===== config.mk =====
export PLATFORM = ihp-sg13g2
export DESIGN_NAME = stc0_cmd_ctrl
export DESIGN_NICKNAME = d
export VERILOG_FILES = /design/src/rtl/stc0_cmd_ctrl.sv
export SDC_FILE = /design/constraint.sdc
export NUM_CORES = 1
export LEC_CHECK = 0
export ABC_CLOCK_PERIOD_IN_PS = 1800
export BUFFER_PORTS_ARGS = -buffer_cell sg13g2_buf_2
export CAP_MARGIN = 10
export CORE_UTILIZATION = 59
export CTS_CLUSTER_DIAMETER = 100
export DETAILED_ROUTE_END_ITERATION = 6
export HOLD_SLACK_MARGIN = 0.12
export PLACE_DENSITY = 0.89
export SLEW_MARGIN = 20
export SYNTH_ARGS = -nofsm -noshare
export SYNTH_HDL_FRONTEND = slang
export SYNTH_SLANG_ARGS = --single-unit

===== constraint.sdc =====
create_clock -name clk -period 1.8 [get_ports clk]
set_clock_uncertainty 0.15 [all_clocks]
set_input_delay 0.27 -clock clk [delete_from_list [all_inputs] [get_ports clk]]
set_output_delay 0.27 -clock clk [all_outputs]
set_load 0.02 [all_outputs]

===== src/rtl/stc0_cmd_ctrl.sv =====
// stc0_cmd_ctrl: byte-stream opcode parser driving the LFSR config register file
// and returning read responses through a small egress FIFO.
module stc0_cmd_ctrl #(
  parameter int         FIFO_DEPTH = 4,
  parameter int         TIMEOUT    = 255,
  parameter logic [7:0] RESP_HDR   = 8'hDE
) (
  input  logic       clk,
  input  logic       rst_n,
  input  logic [7:0] ingress,
  input  logic       ingress_valid,
  output logic [7:0] egress,
  output logic       egress_valid,
  output logic       lfsr0_en,
  output logic       lfsr1_en,
  output logic [7:0] lfsr0_seed,
  output logic [7:0] lfsr1_seed,
  output logic [7:0] lfsr0_taps,
  output logic [7:0] lfsr1_taps,
  output logic       seed_load
);
  localparam int AW = $clog2(FIFO_DEPTH);
  localparam int TW = $clog2(TIMEOUT + 1);

  typedef enum logic {IDLE, WDATA} state_t;

  state_t        state_q, state_d;
  logic [3:0]    addr_q, addr_d;
  logic [TW-1:0] cnt_q, cnt_d;
  logic [7:0]    regs_q [16];
  logic [7:0]    regs_d [16];
  logic [3:0]    err_q, err_d;
  logic [7:0]    mem_q [FIFO_DEPTH];
  logic [7:0]    mem_d [FIFO_DEPTH];
  logic [AW-1:0] wp_q, wp_d, rp_q, rp_d;
  logic [AW:0]   lvl_q, lvl_d;
  logic [7:0]    egress_q, egress_d;
  logic          egress_valid_q, egress_valid_d;
  logic          seed_load_q, seed_load_d;
  logic [3:0]    op, a;
  logic [7:0]    rd_val;
  logic          push, pop, err_ev, clr;

  always_comb begin
    state_d     = state_q;
    addr_d      = addr_q;
    cnt_d       = cnt_q;
    regs_d      = regs_q;
    mem_d       = mem_q;
    seed_load_d = 1'b0;
    push        = 1'b0;
    err_ev      = 1'b0;
    clr         = 1'b0;
    op          = ingress[7:4];
    a           = ingress[3:0];
    pop         = lvl_q != '0;
    rd_val      = (a == 4'hF) ? {err_q, 1'b0, 3'(lvl_q)} : regs_q[a];
    if (state_q == IDLE && ingress_valid) begin
      if (op == 4'hA) begin
        state_d = WDATA;
        addr_d  = a;
        cnt_d   = '0;
      end else if (op == 4'hB) begin
        // free space judged before this cycle's pop, so a full-ish FIFO drops the read
        push   = lvl_q <= (AW+1)'(FIFO_DEPTH - 2);
        err_ev = !push;
      end else begin
        err_ev = op != 4'h0;
      end
    end else if (state_q == WDATA) begin
      if (ingress_valid) begin
        state_d = IDLE;
        if (addr_q == 4'h0) begin
          regs_d[0]   = {6'b0, ingress[1:0]};
          seed_load_d = ingress[7];
        end else if (addr_q == 4'hF) begin
          clr = 1'b1;
        end else begin
          regs_d[addr_q] = ingress;
        end
      end else if (cnt_q == TW'(TIMEOUT - 1)) begin
        state_d = IDLE;
        err_ev  = 1'b1;
      end else begin
        cnt_d = cnt_q + 1'b1;
      end
    end
    err_d = clr ? 4'h0 : (err_ev && err_q != 4'hF) ? err_q + 4'h1 : err_q;
    if (push) begin
      mem_d[wp_q]           = RESP_HDR;
      mem_d[wp_q + AW'(1)]  = rd_val;
    end
    wp_d           = push ? wp_q + AW'(2) : wp_q;
    rp_d           = pop ? rp_q + AW'(1) : rp_q;
    lvl_d          = lvl_q + (push ? (AW+1)'(2) : (AW+1)'(0)) - (pop ? (AW+1)'(1) : (AW+1)'(0));
    egress_d       = pop ? mem_q[rp_q] : egress_q;
    egress_valid_d = pop;
  end

  always_ff @(posedge clk or negedge rst_n) begin
    if (!rst_n) begin
      state_q        <= IDLE;
      addr_q         <= '0;
      cnt_q          <= '0;
      err_q          <= '0;
      wp_q           <= '0;
      rp_q           <= '0;
      lvl_q          <= '0;
      egress_q       <= '0;
      egress_valid_q <= 1'b0;
      seed_load_q    <= 1'b0;
      for (int i = 0; i < 16; i++)
        regs_q[i] <= (i == 1 || i == 2) ? 8'h01 : (i == 3 || i == 4) ? 8'hB8 : 8'h00;
      for (int i = 0; i < FIFO_DEPTH; i++)
        mem_q[i] <= '0;
    end else begin
      state_q        <= state_d;
      addr_q         <= addr_d;
      cnt_q          <= cnt_d;
      err_q          <= err_d;
      wp_q           <= wp_d;
      rp_q           <= rp_d;
      lvl_q          <= lvl_d;
      egress_q       <= egress_d;
      egress_valid_q <= egress_valid_d;
      seed_load_q    <= seed_load_d;
      regs_q         <= regs_d;
      mem_q          <= mem_d;
    end
  end

  assign egress       = egress_q;
  assign egress_valid = egress_valid_q;
  assign seed_load    = seed_load_q;
  assign lfsr0_en     = regs_q[0][0];
  assign lfsr1_en     = regs_q[0][1];
  assign lfsr0_seed   = regs_q[1];
  assign lfsr1_seed   = regs_q[2];
  assign lfsr0_taps   = regs_q[3];
  assign lfsr1_taps   = regs_q[4];
endmodule


==> summary by stage <==
Yosys
Synthesis produced a netlist with a net count of approximately 750. The register bit total from synthesis is 179. The synthesized area per cell is roughly 21 um^2. The most area-hungry cell type in the Yosys netlist is dfrbpq_1. The post-synthesis instance area is around 16000 um^2.

Of the post-synthesis cell area, the dominant cell type holds 0.559. dfrbpq_1 is the most common cell in the netlist. Sorting the synthesized cells by how often they occur yields 179 x dfrbpq_1, 153 x mux2_1, 64 x buf_1. Among all flip-flop cells after synthesis, the most frequent one is dfrbpq_1. The share of the yosys chip area belonging to registers is 0.559.

In this run, distinct cell masters in the synthesized netlist total 35. For this run, the number of Yosys warnings is 1. The number of instances in the synthesized netlist is 736.

In the post-synthesis netlist, the biggest area contributors are dfrbpq_1 56%, mux2_1 18%, mux4_1 3.9%.

Floorplanning
The initial cell density of the core is 0.608. The floorplan has between 40 and 50 rows. The floorplan step defined a core boundary enclosing 25800 um^2. Across the placement rows, the number of tap cells is 0. For this design the top-level I/O count stands at 55.

The area of the die is slightly below 40000 um^2. The die is 198 um wide. The die is just under 200 um tall.

Job
The tool flagged a number of max-cap violations equal to 0.

Global route
The number of global-route vias before repair is between 6000 and 7000. Entering global routing, the biggest net connects 17 pins. The initial antenna violation count is 0. The global-route usage over all layers is 0.101. The total congestion overflow is 0. The first global-routing pass estimated ~46000 um of wire.

Critical path
In this run the worst setup path begins at ingress[2]. The startpoint identified for the worst register-to-register timing path is state_q. The kind of critical path is in -> reg. The critical path launch point type is an input pin. Data arrives at the worst endpoint at ~1.8 ns. The maximum fanout count along the critical path is 7. The kind of end point of the critical path is a flip-flop. The required arrival time at the worst endpoint is roughly 1.9 ns.

Clock tree
The master cell of the clock root buffer is buf_8. The insertion delay to the later sink of the worst-skew pair is around 0.37 ns. TritonCTS built the clock tree.

The clock slew at the register clock pins of the worst setup and hold paths is 0.03 ns. The number of CTS-inserted buffers is 49. The total clock sinks is between 150 and 200.

The H-tree depth reported by CTS is 5. The longest clock path from root to sink contains 3 buffers.

Place
The count of buffers added on input and output ports is between 50 and 60. Counting tap cells, the placed design contains a total of 800 instances. The detailed-placement wirelength estimate is around 21000 um. The congestion estimate from routability-driven global placement came to between 0.4 and 0.5.

Hold path
The worst hold path startpoint is mem_q[8]. The type of the worst min-delay path is reg -> reg.

Drt
The overall routed net length is around 30000 um. The first detailed-routing pass ran for 5 iterations. The remaining antenna violation count is 0. The initial DRC count is about 420. The routed wirelength normalized by instance count is 33.8 um.

The final route contains roughly 6100 vias. The routed design uses between 10000 and 15000 um of Metal3 wire. The via-per-instance ratio is 7.02.

The Metal2 wire length is roughly 16000 um. The count of unresolved DRC violations after routing is 0. The total length of routed Metal4 wires is between 1000 and 1500 um.

Power
Overall power consumption after layout is estimated at around 12 mW. Power spread over the standard cell area amounts to roughly 670 nW/um^2. The maximum vdd ir drop is approximately 0.0053 V. In this run the static leakage power is approximately 650 nW.

STA
The number of max-fanout violations in the final report is 1. For the pin with the worst max-slew slack, the measured transition is 0.411 ns. For the final routed database, the setup TNS stands at 0 ns.

The count of pins over their slew limit came to 0. Setup repair after global routing left no endpoint under its margin. The number of failing hold endpoints at the final stage was 0. Static timing analysis puts the maximum clock frequency at 598 MHz. Setup violations remaining at the end of the flow were counted as 0.

The worst path needs about 1.7 ns of the cycle, external delays included. The post-route fraction of the period consumed by the critical path is 0.930. The worst relative slew slack is 0.836.

Finish
The share of layout cells above drive strength 1 is 0.151. The fraction of the core area covered by cells at the end of the flow is 0.690. The number of nets at the end of the flow is around 870.

The finished layout holds around 870 standard cells, fillers aside. Compared with the post-synthesis result, the final layout area differs by 13.6%. The number of diodes added for antenna fixing is 0.

Outcome
The final reports fail on fanout limit. The run finished, with violations left.
==> critical path, cell delays in order <==
cell,delay [ns]
dlygate4sd3_1,0.35
buf_2,0.11
nor2b_1,0.13
buf_1,0.17
buf_1,0.17
a221oi_1,0.13
nor3_1,0.28
o21ai_1,0.15
==> through the flow <==
stage / setup slack, ns / hold slack (ns) / instance area [um^2]
final: 0.126 / 0.125 / 17800
after global routing: 0.0505 / 0.136 / 17800
after CTS: 0.120 / 0.120 / 17800
after detailed placement: 0.0860 / 0.123 / 16200
after global placement: 0.172 / 0.117 / 16200
after floorplan: 0.371 / 0.104 / 15700
==> cell usage in the layout, fill, tap and decap left out, types with 23 or more instances in the layout <==
cell type,Yosys,final
buf_8,8,39
buf_1,64,85
buf_2,22,70
mux2_1,153,153
dfrbpq_1,179,179
nor2_1,37,37
inv_1,25,38
o21ai_1,40,40
nor3_1,23,23
nand2_1,27,27
==> path summary, 6_finish.rpt <==
check / end / cells past startpoint / slack [ns]
worst max-delay path: mem_q[0] / 8 / 0.13
worst min-delay path: mem_q[8] / 1 / 0.13
worst max register to register: mem_q[0] / 6 / 0.29
worst min register to register: mem_q[8] / 1 / 0.13
max in group asynchronous: egress[1] / 5 / 0.55
min in group asynchronous: lfsr1_taps[0] / 2 / 0.38
==> timing repair <==
item / CTS / global route
resized for setup: 0 / 0
hold buffers: 5 / 0
setup buffers: 0 / 1
endpoints found under the setup margin: 0 / 1
hold endpoints to repair: 7 / 0
==> state kept, by name, indices dropped and copies added, names as in the netlist, 2 cells and up <==
signal      cells
lfsr1_taps      8
lfsr1_seed      8
cnt_q           8
regs_q         80
mem_q          32
err_q           4
egress          8
addr_q          4
lfsr0_taps      8
lvl_q           3
lfsr0_seed      8
rp_q            2
==> layer usage <==
layer / part of all wire / track usage / up-vias
Metal1: - / - / 2944
Metal2: 0.54 / 0.261 / 2936
Metal3: 0.42 / 0.150 / 199
Metal4: 0.037 / 0.00350 / 11
Metal5: 0.0029 / 0 / -
==> kinds of logic after synthesis <==
logic type                Yosys count  share of synthesized area
AOI/OAI and AO/OA                  77                     0.0489
xor gates and xnor gates            7                    0.00647
and+or+nand+nor                   181                      0.102
buffers and inverters             123                     0.0687
muxes                             169                      0.216
DFF                               179                      0.559
==> where the power goes <==
| group | internal, mW | switching [mW] | total, mW |
|---|---|---|---|
| Sequential | 6.31 | 0.343 | 6.65 |
| Clock | 2.66 | 1.29 | 3.94 |
| Combinational | 0.800 | 0.596 | 1.40 |
==> final cells by class <==
| cell class | instances | area, um^2 |
|---|---|---|
| Sequential cell | 179 | 8770 |
| Fill cell | 1044 | 8000 |
| Multi-Input combinational cell | 434 | 5850 |
| Clock buffer | 49 | 1500 |
| Timing Repair Buffer | 168 | 1500 |
| Inverter | 25 | 136 |
| Clock inverter | 13 | 70.8 |
Note: power is estimated with default switching activity, not from simulation.
